$ cat src/rtl/axi_lite_ctrl_regs.sv
// AXI4-Lite control/status register file driving the matrix core (start, soft reset, DIM, irq).
// Latency: write commits one edge after both AW and W are held; read data one edge after AR.
// Backpressure: AW/W stall while held or while B is pending; AR stalls while R is pending.
module axi_lite_ctrl_regs #(
    parameter int unsigned DIM_RESET = 4,
    parameter int unsigned DIM_MAX   = 16
) (
    input  logic        ACLK,
    input  logic        ARST_N,
    input  logic        awvalid,
    output logic        awready,
    input  logic [31:0] awaddr,
    input  logic        wvalid,
    output logic        wready,
    input  logic [31:0] wdata,
    input  logic [3:0]  wstrb,
    output logic        bvalid,
    input  logic        bready,
    output logic [1:0]  bresp,
    input  logic        arvalid,
    output logic        arready,
    input  logic [31:0] araddr,
    output logic        rvalid,
    input  logic        rready,
    output logic [31:0] rdata,
    output logic [1:0]  rresp,
    input  logic        busy_i,
    input  logic        done_i,
    output logic        start_o,
    output logic        soft_rst_o,
    output logic [7:0]  dim_o,
    output logic        irq_o
);

    localparam logic [7:0] DIM_RST_V   = 8'(DIM_RESET);
    localparam logic [7:0] DIM_MAX_V   = 8'(DIM_MAX);
    localparam logic [1:0] RESP_OKAY   = 2'b00;
    localparam logic [1:0] RESP_SLVERR = 2'b10;
    localparam logic [2:0] IDX_CTRL    = 3'd0;
    localparam logic [2:0] IDX_STATUS  = 3'd1;
    localparam logic [2:0] IDX_DIM     = 3'd2;
    localparam logic [2:0] IDX_CNT     = 3'd3;
    localparam logic [2:0] IDX_SCRATCH = 3'd4;

    logic        aw_held, w_held;
    logic [31:2] aw_addr_q;
    logic [31:0] w_data_q;
    logic [3:0]  w_strb_q;
    logic        ie_q, done_q;
    logic [7:0]  dim_q;
    logic [31:0] done_cnt, scratch_q;
    logic        commit;

    // Byte-offset bits carry no meaning in this word-only map.
    logic unused_addr_lsbs;
    assign unused_addr_lsbs = &{1'b0, awaddr[1:0], araddr[1:0]};

    assign awready = !aw_held && !bvalid;
    assign wready  = !w_held && !bvalid;
    assign arready = !rvalid;
    assign commit  = aw_held && w_held && !bvalid;
    assign dim_o   = dim_q;

    logic [2:0] widx;
    logic       wr_start, wr_srst, wr_ie_we, wr_done_clr, wr_dim_we;
    logic [3:0] wr_scratch_we;
    logic [1:0] wr_resp;

    always_comb begin
        widx          = aw_addr_q[4:2];
        wr_start      = 1'b0;
        wr_srst       = 1'b0;
        wr_ie_we      = 1'b0;
        wr_done_clr   = 1'b0;
        wr_dim_we     = 1'b0;
        wr_scratch_we = 4'b0000;
        wr_resp       = RESP_OKAY;
        if (|aw_addr_q[31:5] || widx > IDX_SCRATCH) begin
            wr_resp = RESP_SLVERR;
        end else begin
            case (widx)
                IDX_CTRL: if (w_strb_q[0]) begin
                    wr_ie_we = 1'b1;
                    // Soft reset takes priority and silently drops a simultaneous start.
                    if (w_data_q[1]) begin
                        wr_srst = 1'b1;
                    end else if (w_data_q[0]) begin
                        if (busy_i) wr_resp  = RESP_SLVERR;
                        else        wr_start = 1'b1;
                    end
                end
                IDX_STATUS: wr_done_clr = w_strb_q[0] && w_data_q[1];
                IDX_DIM: if (w_strb_q[0]) begin
                    if (w_data_q[7:0] == 8'd0 || w_data_q[7:0] > DIM_MAX_V) wr_resp   = RESP_SLVERR;
                    else                                                  wr_dim_we = 1'b1;
                end
                IDX_SCRATCH: wr_scratch_we = w_strb_q;
                default: ;
            endcase
        end
    end

    always_ff @(posedge ACLK or negedge ARST_N) begin
        if (!ARST_N) begin
            aw_held    <= 1'b0;
            w_held     <= 1'b0;
            aw_addr_q  <= '0;
            w_data_q   <= '0;
            w_strb_q   <= '0;
            bvalid     <= 1'b0;
            bresp      <= RESP_OKAY;
            start_o    <= 1'b0;
            soft_rst_o <= 1'b0;
        end else begin
            if (awvalid && awready) begin
                aw_held   <= 1'b1;
                aw_addr_q <= awaddr[31:2];
            end
            if (wvalid && wready) begin
                w_held   <= 1'b1;
                w_data_q <= wdata;
                w_strb_q <= wstrb;
            end
            start_o    <= commit && wr_start;
            soft_rst_o <= commit && wr_srst;
            if (commit) begin
                aw_held <= 1'b0;
                w_held  <= 1'b0;
                bvalid  <= 1'b1;
                bresp   <= wr_resp;
            end else if (bvalid && bready) begin
                bvalid <= 1'b0;
            end
        end
    end

    always_ff @(posedge ACLK or negedge ARST_N) begin
        if (!ARST_N) begin
            ie_q      <= 1'b0;
            done_q    <= 1'b0;
            done_cnt  <= '0;
            dim_q     <= DIM_RST_V;
            scratch_q <= '0;
            irq_o     <= 1'b0;
        end else begin
            // Soft reset beats a coincident done_i; a done_i beats a coincident W1C.
            if (commit && wr_srst) begin
                ie_q     <= 1'b0;
                done_q   <= 1'b0;
                done_cnt <= '0;
                dim_q    <= DIM_RST_V;
            end else begin
                if (commit && wr_ie_we) ie_q <= w_data_q[2];
                if (done_i)                      done_q <= 1'b1;
                else if (commit && wr_done_clr)  done_q <= 1'b0;
                if (done_i) done_cnt <= done_cnt + 32'd1;
                if (commit && wr_dim_we) dim_q <= w_data_q[7:0];
            end
            for (int i = 0; i < 4; i++) begin
                if (commit && wr_scratch_we[i]) scratch_q[8*i +: 8] <= w_data_q[8*i +: 8];
            end
            irq_o <= done_q && ie_q;
        end
    end

    logic [2:0]  ridx;
    logic        rd_bad;
    logic [31:0] rd_val;

    always_comb begin
        ridx   = araddr[4:2];
        rd_bad = |araddr[31:5] || ridx > IDX_SCRATCH;
        rd_val = '0;
        case (ridx)
            IDX_CTRL:    rd_val = {29'd0, ie_q, 2'b00};
            IDX_STATUS:  rd_val = {30'd0, done_q, busy_i};
            IDX_DIM:     rd_val = {24'd0, dim_q};
            IDX_CNT:     rd_val = done_cnt;
            IDX_SCRATCH: rd_val = scratch_q;
            default:     rd_val = '0;
        endcase
        if (rd_bad) rd_val = '0;
    end

    always_ff @(posedge ACLK or negedge ARST_N) begin
        if (!ARST_N) begin
            rvalid <= 1'b0;
            rdata  <= '0;
            rresp  <= RESP_OKAY;
        end else if (arvalid && arready) begin
            rvalid <= 1'b1;
            rdata  <= rd_val;
            rresp  <= rd_bad ? RESP_SLVERR : RESP_OKAY;
        end else if (rvalid && rready) begin
            rvalid <= 1'b0;
        end
    end

endmodule
$ cat config.mk
export PLATFORM = asap7
export DESIGN_NAME = axi_lite_ctrl_regs
export DESIGN_NICKNAME = d
export VERILOG_FILES = /design/src/rtl/axi_lite_ctrl_regs.sv
export SDC_FILE = /design/constraint.sdc
export NUM_CORES = 1
export LEC_CHECK = 0
export ABC_CLOCK_PERIOD_IN_PS = 280
export BUFFER_PORTS_ARGS = -buffer_cell BUFx4_ASAP7_75t_R
export CELL_PAD_IN_SITES_DETAIL_PLACEMENT = 0
export CELL_PAD_IN_SITES_GLOBAL_PLACEMENT = 2
export CORE_ASPECT_RATIO = 2
export CORE_MARGIN = 0.5
export CORE_UTILIZATION = 39
export CORNER = BC
export CTS_CLUSTER_DIAMETER = 10
export DETAILED_ROUTE_END_ITERATION = 7
export PLACE_DENSITY_LB_ADDON = 0.1
export SYNTH_ARGS = -nofsm -noshare
export SYNTH_HDL_FRONTEND = slang
export SYNTH_SLANG_ARGS = --single-unit
$ cat constraint.sdc
# times in ps, capacitances in fF
create_clock -name ACLK -period 280 [get_ports ACLK]
set_clock_uncertainty 15 [all_clocks]
set_input_delay 42 -clock ACLK [delete_from_list [all_inputs] [get_ports ACLK]]
set_output_delay 42 -clock ACLK [all_outputs]
set_load 2 [all_outputs]
-- After elaboration in Yosys (flattened, before gate mapping)
Index checks and enable logic that the tools add are counted.
- register bits: 183
- output and inout port bits: 52
- word-level logic and storage cells: 121
- $add $sub $neg: 1
- order comparisons: 3
- equal/unequal tests: 7
- mux-type cells: 49
- reduce and logical (&&, ||, !) cells: 40
- operator list (cell ; number):
    32-bit case mux with 5 select lines ; 1
    32-bit two-way mux ; 3
    27-bit OR reduction ; 2
    32-bit by 1-bit adder with 32-bit output, second input constant ; 1
    1-bit two-way mux ; 32
    1-bit logical AND ; 20
    2-bit two-way mux ; 8
    8-bit two-way mux ; 2
    2-bit nonzero test ; 7
    3-bit by 2-bit equality test with 1-bit output, second input constant ; 3
    8-bit by 5-bit greater-than comparator with 1-bit output, second input constant ; 1
    8-bit logical NOT ; 1
    4-bit two-way mux ; 2
    3-bit by 1-bit equality test with 1-bit output, second input constant ; 2
    3-bit equality test, second input constant ; 2
    3-bit greater-than comparator, second input constant ; 2
    3-bit logical NOT ; 2
    1-bit logical NOT ; 4
    2-bit case mux with 2 select lines ; 1
    1-bit logical OR ; 3
    3-bit nonzero test ; 1

-- Longest topological paths before layout
Gate-level depths: netlist (run 1).
- depth after elaboration: 9
- gate-level depth with buffers: 9
- gate-level depth less buffers: 5

-- Least setup slack after synthesis (run 1)
Ideal clock, no wire load.
- path kind: reg-to-reg
- start: register done_cnt[0]
- end: register done_cnt[26]
- library setup time: 14.6 ps
- data arrival time: 216.4 ps
- slack: 34.0 ps
- cell stages (with the launch flop): 7
- buffers on the path: 1
- cell sequence: DFFASRHQNx1 -> OR5x1 -> OR3x1 -> BUFx2 -> OR5x1 -> XOR2x2 -> AND2x2
- word-level cells in the longest chain between the ends: 3
- ends and longest elaborated chain (what ; RTL line ; source):
    from (decl) ; 51 ; logic [31:0] done_cnt, scratch_q;
    from (signal assigned) ; 156 ; if (done_i) done_cnt <= done_cnt + 32'd1;
    32-bit by 1-bit adder with 32-bit output ; 156 ;
    32-bit two-way mux ; 156 ;
    32-bit two-way mux ; 147 ; if (commit && wr_srst) begin
Every way passes these cells. The select of a mux whose other input is x is not followed.
A chain may end at the register's enable or synchronous reset.

-- Worst setup path in the final report (run 1)
- start: register done_cnt[5]
- end: register done_cnt[29]
Same word-level chain as after synthesis.

==> results of run 1 <==
stage by stage:
stage,power (mW),hold WS [ps],instances
6_report,3.26,5.76,1514
4_1_cts,3.28,2.57,1514
3_5_place_dp,2.16,23.7,1336
3_3_place_gp,2.15,23.4,1336
5_1_grt,3.37,2.82,1514
2_1_floorplan,1.98,1.21,1013
cell type report:
| class | count | area [um^2] |
|---|---|---|
| fill | 1729 | 150 |
| sequential | 181 | 68.6 |
| multi-input combinational | 468 | 48.8 |
| timing repair buffer | 336 | 30.1 |
| tie | 183 | 8.00 |
| clock buffer | 22 | 6.24 |
| inverter | 126 | 5.55 |
| tap | 188 | 5.48 |
| clock inverter | 10 | 0.831 |
worst register-to-register path, delay by kind of cell (launching register included):
kind          cells  stage delay [ps]
simple gates      4              148
xor+xnor          1               28
flops             1               52
cell usage in the layout, fill, tap and decap left out:
master / n
OR2x2: 9
BUFx6f: 10
AND3x1: 22
NOR2x1: 74
BUFx3: 26
XNOR2x2: 2
DFFASRHQNx1: 181
INVx3: 5
XOR2x2: 14
BUFx2: 146
INVx4: 4
TIEHIx1: 181
NAND2x1: 16
AO21x1: 73
AND4x1: 11
OAI22x1: 32
OR4x1: 44
NAND3x1: 1
INVx1: 125
INVx5: 2
BUFx16f: 16
AND3x2: 2
BUFx4: 154
OAI21x1: 15
AOI21x1: 3
BUFx12: 1
OR5x1: 22
BUFx8: 5
TIELOx1: 2
AND5x1: 1
OA211x2: 5
AND2x2: 24
OA21x2: 39
OA22x2: 35
OR3x1: 24
sequential cells by signal, indices dropped and copies added (netlist names), 4 cells and up:
register and flops:
aw_addr_q 30, dim_o 8, done_cnt 32, rdata 32, scratch_q 32, w_data_q 32
w_strb_q 4
power by group through the flow:
stage | combinational (mW) | clock [mW] | sequential (mW)
3_5_place_dp | 0.939 | 0 | 1.22
5_1_grt | 1.04 | 1.12 | 1.22
2_1_floorplan | 0.795 | 0 | 1.18
6_report | 0.987 | 1.07 | 1.20
3_3_place_gp | 0.935 | 0 | 1.22
4_1_cts | 0.990 | 1.08 | 1.21
cell families after synthesis:
kind of cell	synth area share (%)
AOI/OAI and AO/OA	17.9
xor gates and xnor gates	2.01
DFF	53.8
buffers and inverters	7.92
and+or+nand+nor	18.4
other	0.0686
metal layers:
layer  vias to the layer above  track usage [%]  part of all wire (%)  routed length (um)
M7                           -                0                     0                   0
M4                          46             2.71                   6.1                 162
M5                           0             2.14                   1.6                  43
M2                        5062             19.4                    37                1000
M1                        3605                -                     -                   -
M6                           0                0                     0                   0
M3                         326             20.9                    55                1470
final timing paths:
kind / startpoint / to / slack [ps]
max reg2reg: done_cnt[5] / done_cnt[29] / 20
min reg2reg: rdata[25] / rdata[25] / 24
min in group asynchronous: ARST_N / done_cnt[2] / 12
max: done_cnt[5] / done_cnt[29] / 20
min: awaddr[23] / aw_addr_q[23] / 6
max in group asynchronous: ARST_N / w_data_q[8] / 171
==> reports/metrics.cfg, run 1 <==
[place]
hpwl_mm=1.98
pre_cts_slack_ps=21.8
port_buffers=154
place_area_um2=156
gp_congestion=0.533

[pwr]
seqPwrFrac_pct=36.9
powerDensity_mw_per_mm2=18800
ir_drop_mv=7.75
power_frac_clock_pct=32.8
internal_power_mw=2.17
switching_share_pct=33.3
net-switching-power_mw=1.09
combPwrFrac_pct=30.3
p_leak_nw=86.3

[cells_and_area]
synthToLayoutAreaGrowth_pct=36.1
post-route-util_pct=53.7
drive_gt1_share_pct=37.6
fin_area_um2=174
nNetsFinal=1422
antenna_cells=0

[synth]
yosys_warnings=1
synth_cells=832
synthFlopType=DFFASRHQNx1
yosys_register_bits=181
synthTopCellsByArea=DFFASRHQNx1 54%, NOR2x1 5.1%, AO21x1 5.0%, INVx1 4.3%, OA22x2 4.0%
synth_largest_area_cell=DFFASRHQNx1
synth_commonest_cells=181 x DFFASRHQNx1, 125 x INVx1, 74 x NOR2x1
syn_area_um2=128
synth_top_area_share_pct=53.8
async_flop_share_pct=100
avgSynthCellArea_um2=0.153
synth_most_common_cell=DFFASRHQNx1
synthDistinctLibCells=29
seq_area_frac_synth_pct=53.8

[critical_path]
start_kind=flop
crit_top_cell=OR5x1
worst-r2r-cell-count=5
critPathCaptureType=flop
critical_path_arrival_ps=287
crit_family=simple AND/OR/NAND/NOR gates
path_class=flop to flop
cp_data_required_time_ps=308
crit_path_max_incr_delay_ps=52
worstPathCellList=OR5x1 -> OR3x1 -> OR5x1 -> XOR2x2 -> AND2x2
critical_path.max_fanout=13
path_depth=5
cp_num_buf_inv=0
crit_path_top_delay_cell=DFFASRHQNx1

[global_routing]
grt_overflow=0
grt_max_degree=62
grt_pass1_wl_mm=4.37
grt_usage_pct=9.32
grt_pass1_vias=8888

[cts]
hold_buffers=146
cts_tree=done
cts.repair.resized=0
numCtsBuffers=17
htreeDepth=4
postCtsSetupBuffers=0
path_clk_slew_ps=11
insertion_delay_ps=64
clk_path_buf_depth=2
cts-root-buf=BUFx8
cts_sinks=181

[die]
initial_core_util_pct=39.5
rows=94
core_area_um2=323
dieHeight_um=26.6
ios=161
die_area_um2=367
dieWidth_um=13.8

[outcome]
outcome=completed

[route]
wl_per_cell_um=1.77
vias=9039
detail-route-antenna-nets=0
first_pass_iters=4
drt_iter0_drc=154
viasPerCell=5.97
drc=0
routed_wl_mm=2.68

[sta]
rsz0062_at_grt=false
drv_slew=0
fin_ws_ps=20.1
worstMarginPinSlew_ps=131
min_period_over_period_pct=92.8
fin_crit_ps=260
final.setup.tns_ps=0
setup_violations=0
hold_viol=0
max_freq_mhz=3850
slew_headroom_pct=59.1

[worst_hold_path]
hold_path_class=input port to flop
holdPathStages=4

[job]
max-cap-violations=0

Note: power is estimated with default switching activity, not from simulation.
==> inputs of run 2 (changes only) <==
--- a/config.mk
+++ b/config.mk
@@ -16,6 +16,7 @@
 export CTS_CLUSTER_DIAMETER = 10
 export DETAILED_ROUTE_END_ITERATION = 7
 export PLACE_DENSITY_LB_ADDON = 0.1
+export SETUP_SLACK_MARGIN = 40.0
 export SYNTH_ARGS = -nofsm -noshare
 export SYNTH_HDL_FRONTEND = slang
 export SYNTH_SLANG_ARGS = --single-unit
==> reports/metrics.cfg, run 2 (synthesis gave the netlist of run 1 again) <==
[outcome]
outcome=completed  ; unchanged

[global_routing]
gr-max-usage-layer=M3  ; unchanged
use_m3_pct=21.2  ; was 20.9%
m4_usage_pct=2.79  ; was 2.71%
use_m2_pct=19.6  ; was 19.4%
grt_overflow=0  ; unchanged
grt_max_degree=39  ; was 62
grt_usage_pct=9.46  ; was 9.32%
grt_pass1_vias=8867  ; was 8888
grt_pass1_wl_mm=4.43  ; was 4.37 mm

[sta]
fin_crit_ps=243  ; was 260 ps
max_freq_mhz=4110  ; was 3850 MHz
min_period_over_period_pct=86.9  ; was 92.8%
setup_violations=0  ; unchanged
rsz0062_at_grt=true  ; was false
hold_viol=0  ; unchanged
drv_slew=0  ; unchanged
final.setup.tns_ps=0  ; unchanged
worstMarginPinSlew_ps=129  ; was 131 ps
slew_headroom_pct=59.8  ; was 59.1%

[critical_path]
cp_data_required_time_ps=309  ; was 308 ps
start_kind=flop  ; unchanged
critical_path_arrival_ps=273  ; was 287 ps
critical_path.max_fanout=5  ; was 13
critPathCaptureType=flop  ; unchanged
path_class=flop to flop  ; unchanged

[route]
detail-route-antenna-nets=0  ; unchanged
drt_iter0_drc=181  ; was 154
viasPerCell=6.04  ; was 5.97
first_pass_iters=3  ; was 4
wl_per_cell_um=1.79  ; was 1.77 um
vias=9285  ; was 9039
routed_wl_mm=2.75  ; was 2.68 mm
drc=0  ; unchanged

[place]
port_buffers=154  ; unchanged
hpwl_mm=1.97  ; was 1.98 mm
gp_congestion=0.542  ; was 0.533

[cells_and_area]
nNetsFinal=1446  ; was 1422
antenna_cells=0  ; unchanged
synthToLayoutAreaGrowth_pct=37.8  ; was 36.1%
layout_common_cells=181 x DFFASRHQNx1, 181 x TIEHIx1, 155 x BUFx4  ; was 181 x DFFASRHQNx1, 181 x TIEHIx1, 154 x BUFx4
post-route-util_pct=54.4  ; was 53.7%
drive_gt1_share_pct=39.1  ; was 37.6%

[cts]
cts_sinks=181  ; unchanged
htreeDepth=4  ; unchanged
cts-root-buf=BUFx8  ; unchanged
path_clk_slew_ps=13  ; was 11 ps
cts_tree=done  ; unchanged
insertion_delay_ps=64  ; about the same
clk_path_buf_depth=2  ; unchanged
numCtsBuffers=17  ; unchanged

[pwr]
powerDensity_mw_per_mm2=18400  ; was 18800 mW/mm^2
p_leak_nw=88.9  ; was 86.3 nW
ir_drop_mv=6.03  ; was 7.75 mV
combPwrFrac_pct=31.0  ; was 30.3%
power_frac_clock_pct=32.0  ; was 32.8%
seqPwrFrac_pct=37.0  ; was 36.9%
net-switching-power_mw=1.12  ; was 1.09 mW
switching_share_pct=34.4  ; was 33.3%
internal_power_mw=2.13  ; was 2.17 mW

[die]
dieWidth_um=13.8  ; unchanged
die_area_um2=367  ; unchanged
initial_core_util_pct=39.5  ; unchanged
rows=94  ; unchanged
core_area_um2=323  ; unchanged
dieHeight_um=26.6  ; unchanged
ios=161  ; unchanged

[job]
max-cap-violations=0  ; unchanged

[worst_hold_path]
hold_path_class=input port to flop  ; unchanged

-- run 2: cell types whose count changed in the layout (fill, tap and decap cells not counted), moves of 2 or more --
cell          before  now
BUFx3             26   51
BUFx8              5    2
INVx5              2    5
BUFx6f            10    4
INVx4              4    2
OR3x1             24   22
CKINVDCx5p33       0    2
OR3x2              0    3
BUFx2            146  149
-- run 2: final cells by class --
type                    count  area (um^2)
clock buffers              19         5.55
multi-input cells         469         49.2
flip-flops and latches    181         68.6
fillers                  1784          148
repair buffers            359         31.9
clock inverters            13         1.60
well taps                 188         5.48
inverters                 126         5.55
tie cells                 183         8.00
-- run 2: repair_timing --
item | in CTS | in global routing
setup buffers | 11 | 6
endpoints found under the setup margin | 27 | 14
pin swaps | 7 | 8
resized for setup | 5 | 1
gates cloned | 1 | 1
endpoints found under the hold margin | 121 | 1
hold buffers | 147 | 1
-- run 2: path summary, 6_finish.rpt --
kind	startpoint	end	slack (ps)	cells after the start
min in group asynchronous	ARST_N	scratch_q[28]	14	4
max	done_cnt[3]	done_cnt[27]	37	6
max in group asynchronous	ARST_N	done_cnt[6]	158	5
max reg2reg	done_cnt[3]	done_cnt[27]	37	6
min	wdata[7]	w_data_q[7]	4	4
min reg2reg	rdata[31]	rdata[31]	24	1
-- run 2: metal layers --
metal  vias up  share of wire, %  wire length, um
M7           -                 0                0
M2        5212                37             1010
M5           0               1.9               51
M1        3655                 -                -
M4          53               5.8              160
M3         365                55             1530
M6           0                 0                0
-- run 2: worst max-delay path: stages (launching register included) --
cell and delay [ps]:
DFFASRHQNx1 49, OR4x1 37, OR3x2 35, BUFx6f 17, OR5x1 30, XOR2x2 25
AND2x2 14
-- run 2: power groups by stage --
stage          registers [mW]  clock network, mW  logic [mW]
2_1_floorplan            1.18                  0       0.795
3_3_place_gp             1.22                  0       0.929
3_5_place_dp             1.22                  0       0.931
4_1_cts                  1.21               1.05       0.989
5_1_grt                  1.22               1.08        1.06
6_report                 1.20               1.04        1.01
-- run 2: per-stage QoR --
stage	hold WS [ps]	instance area, um^2	cells	power [mW]	setup WS, ps
CTS	0.0122	175	1530	3.25	37.3
global route	1.73	176	1538	3.36	34.8
floorplan	1.21	136	1013	1.98	40.4
finish	4.22	176	1538	3.24	36.8
global placement	23.5	156	1339	2.15	11.6
detailed placement	23.6	156	1339	2.15	11.9
==> inputs of run 3 (changes only) <==
--- a/config.mk
+++ b/config.mk
@@ -5,6 +5,7 @@
 export SDC_FILE = /design/constraint.sdc
 export NUM_CORES = 1
 export LEC_CHECK = 0
+export ABC_AREA = 1
 export ABC_CLOCK_PERIOD_IN_PS = 280
 export BUFFER_PORTS_ARGS = -buffer_cell BUFx4_ASAP7_75t_R
 export CELL_PAD_IN_SITES_DETAIL_PLACEMENT = 0
@@ -15,6 +16,7 @@
 export CORNER = BC
 export CTS_CLUSTER_DIAMETER = 10
 export DETAILED_ROUTE_END_ITERATION = 7
+export HOLD_SLACK_MARGIN = 5.0
 export PLACE_DENSITY_LB_ADDON = 0.1
 export SETUP_SLACK_MARGIN = 40.0
 export SYNTH_ARGS = -nofsm -noshare
==> reports/metrics.cfg, run 3 <==
[critical_path]
critical_path.max_fanout=8  ; was 5
cp_data_required_time_ps=308  ; was 309 ps
path_class=flop to flop  ; unchanged
critPathCaptureType=flop  ; unchanged
start_kind=flop  ; unchanged
reg2reg_to=done_cnt[26]  ; was done_cnt[27]
critical_path_arrival_ps=263  ; was 273 ps
worst-r2r-cell-count=10  ; was 6
reg2reg_from=aw_addr_q[22]  ; was done_cnt[3]
reg2reg_setup_slack_ps=46  ; was 37 ps
critPathLaunch=aw_addr_q[22]  ; was done_cnt[3]

[die]
die_area_um2=399  ; was 367 um^2
core_area_um2=351  ; was 323 um^2
dieHeight_um=27.7  ; was 26.6 um
rows=98  ; was 94
dieWidth_um=14.4  ; was 13.8 um
ios=161  ; unchanged
initial_core_util_pct=39.7  ; was 39.5%

[pwr]
seqPwrFrac_pct=35.0  ; was 37.0%
ir_drop_mv=6.10  ; was 6.03 mV
p_leak_nw=95.8  ; was 88.9 nW
powerDensity_mw_per_mm2=18400  ; about the same
combPwrFrac_pct=33.9  ; was 31.0%
net-switching-power_mw=1.20  ; was 1.12 mW
switching_share_pct=34.3  ; was 34.4%
internal_power_mw=2.31  ; was 2.13 mW
power_frac_clock_pct=31.1  ; was 32.0%
p_total_mw=3.51  ; was 3.24 mW

[job]
max-cap-violations=0  ; unchanged

[sta]
worstMarginPinSlew_ps=114  ; was 129 ps
fin_crit_ps=234  ; was 243 ps
hold_viol=0  ; unchanged
slew_headroom_pct=64.5  ; was 59.8%
min_period_over_period_pct=83.7  ; was 86.9%
rsz0062_at_grt=true  ; unchanged
final.setup.tns_ps=0  ; unchanged
max_freq_mhz=4270  ; was 4110 MHz
drv_slew=0  ; unchanged
setup_violations=0  ; unchanged

[cells_and_area]
instances_no_fill=1730  ; was 1538
final_common_cell=NOR2x1
drive_gt1_share_pct=31.9  ; was 39.1%
fin_area_um2=191  ; was 176 um^2
antenna_cells=0  ; unchanged
synthToLayoutAreaGrowth_pct=37.2  ; was 37.8%
nNetsFinal=1630  ; was 1446
layout_common_cells=189 x NOR2x1, 185 x BUFx2, 181 x DFFASRHQNx1, 181 x TIEHIx1, 159 x INVx1  ; was 181 x DFFASRHQNx1, 181 x TIEHIx1, 155 x BUFx4

[cts]
path_clk_slew_ps=13  ; about the same
cts_tree=done  ; unchanged
clk_path_buf_depth=2  ; unchanged
cts-root-buf=BUFx8  ; unchanged
insertion_delay_ps=62  ; was 64 ps
htreeDepth=4  ; unchanged
cts_sinks=181  ; unchanged
numCtsBuffers=17  ; unchanged

[worst_hold_path]
hold_path_class=input port to flop  ; unchanged
hold_end=w_data_q[11]  ; was w_data_q[7]
min-delay-start=wdata[11]  ; was wdata[7]
holdPathStages=4  ; unchanged

[route]
viasPerCell=5.71  ; was 6.04
wl_m3_mm=1.76  ; was 1.53 mm
detail-route-antenna-nets=0  ; unchanged
wl_m2_mm=1.04  ; was 1.01 mm
wl_per_cell_um=1.75  ; was 1.79 um
first_pass_iters=4  ; was 3
drc=0  ; unchanged
drt_iter0_drc=172  ; was 181
dr_wl_m4_um=146  ; was 160 um
routed_wl_mm=3.02  ; was 2.75 mm
vias=9877  ; was 9285

[place]
port_buffers=154  ; unchanged
hpwl_mm=2.25  ; was 1.97 mm
gp_congestion=0.541  ; was 0.542
place_inst=1498  ; was 1339
place_area_um2=168  ; was 156 um^2

[synth]
yosys_register_bits=181  ; unchanged
synth_top_area_share_pct=49.2  ; was 53.8%
synthFlopType=DFFASRHQNx1  ; unchanged
syn_area_um2=140  ; was 128 um^2
yosys_warnings=1  ; unchanged
synth_most_common_cell=NOR2x1  ; was DFFASRHQNx1
synthTopCellsByArea=DFFASRHQNx1 49%, NOR2x1 12%, AO21x1 6.4%, INVx1 5.0%, NAND2x1 4.5%  ; was DFFASRHQNx1 54%, NOR2x1 5.1%, AO21x1 5.0%, INVx1 4.3%, OA22x2 4.0%
synth_largest_area_cell=DFFASRHQNx1  ; unchanged
avgSynthCellArea_um2=0.142  ; was 0.153 um^2
synthDistinctLibCells=31  ; was 29
synth_commonest_cells=191 x NOR2x1, 181 x DFFASRHQNx1, 161 x INVx1  ; was 181 x DFFASRHQNx1, 125 x INVx1, 74 x NOR2x1
synth_cells=985  ; was 832
seq_area_frac_synth_pct=49.2  ; was 53.8%
async_flop_share_pct=100  ; unchanged

[global_routing]
grt_usage_pct=9.57  ; was 9.46%
grt_overflow=0  ; unchanged
grt_pass1_wl_mm=4.82  ; was 4.43 mm
grt_max_degree=62  ; was 39
grt_pass1_vias=9869  ; was 8867

[outcome]
outcome=completed  ; unchanged

## run 3: cells by family after synthesis
logic type / after synthesis / share of synthesized area (%)
AOI/OAI and AO/OA: 212 / 16.5
other: 2 / 0.0627
DFF: 181 / 49.2
xor gates and xnor gates: 2 / 0.230
buffers and inverters: 205 / 7.50
and+or+nand+nor: 383 / 26.6
## run 3: stage by stage
step	hold slack (ps)	utilization [%]	worst slack, ps
floorplan	1.21	-	46.5
global placement	23.0	47.9	26.5
detailed placement	23.2	47.9	25.8
CTS	5.06	54.0	40.2
global route	5.41	54.5	37.0
finish	7.04	54.5	45.6
## run 3: power by group through the flow
stage | Combinational [mW] | Clock [mW] | Sequential, mW
2_1_floorplan | 0.819 | 0 | 1.22
3_3_place_gp | 0.967 | 0 | 1.25
3_5_place_dp | 0.970 | 0 | 1.25
4_1_cts | 1.15 | 1.11 | 1.24
5_1_grt | 1.25 | 1.14 | 1.25
6_report | 1.19 | 1.09 | 1.23
## run 3: worst max path at each step
stage,to,slack (ps),cells past startpoint
final,done_cnt[26],46,10
after global routing,scratch_q[15],37,8
after CTS,dim_o[3],40,9
after detailed placement,done_cnt[2],26,9
after global placement,done_cnt[2],27,9
after floorplan,done_cnt[19],46,7
## run 3: layout make-up
class	instances	area, um^2
fillers	1943	160
well taps	196	5.72
clock inverters	10	1.46
tie cells	183	8.00
inverters	162	7.14
multi-input cells	597	60.8
repair buffers	379	33.5
flip-flops and latches	181	68.6
clock buffers	22	6.20
## run 3: critical path, cell delays in order, from the launching register on
cell         delay, ps
DFFASRHQNx1         47
NAND2x1             13
NOR2x1              11
NAND2x1             16
NOR2x1              14
NAND2x2             18
NOR2x2              19
NAND2x2             19
BUFx6f              18
OAI21x1             10
NOR2x1               8
## run 3: routing by layer
layer  vias to the layer above  share of wire, %  GRT usage (%)
M2                        5422                34           18.6
M5                           0               2.5           2.60
M7                           -                 0              0
M1                        4008                 -              -
M6                           0                 0              0
M3                         352                58           22.9
M4                          95               4.8           1.90
## run 3: what timing repair did
action | 4_1_cts | 5_1_grt
setup buffers | 4 | 12
resized for setup | 2 | 9
setup endpoints to repair | 36 | 55
pin swaps | 4 | 10
hold buffers | 183 | 1
hold endpoints to repair | 109 | 2
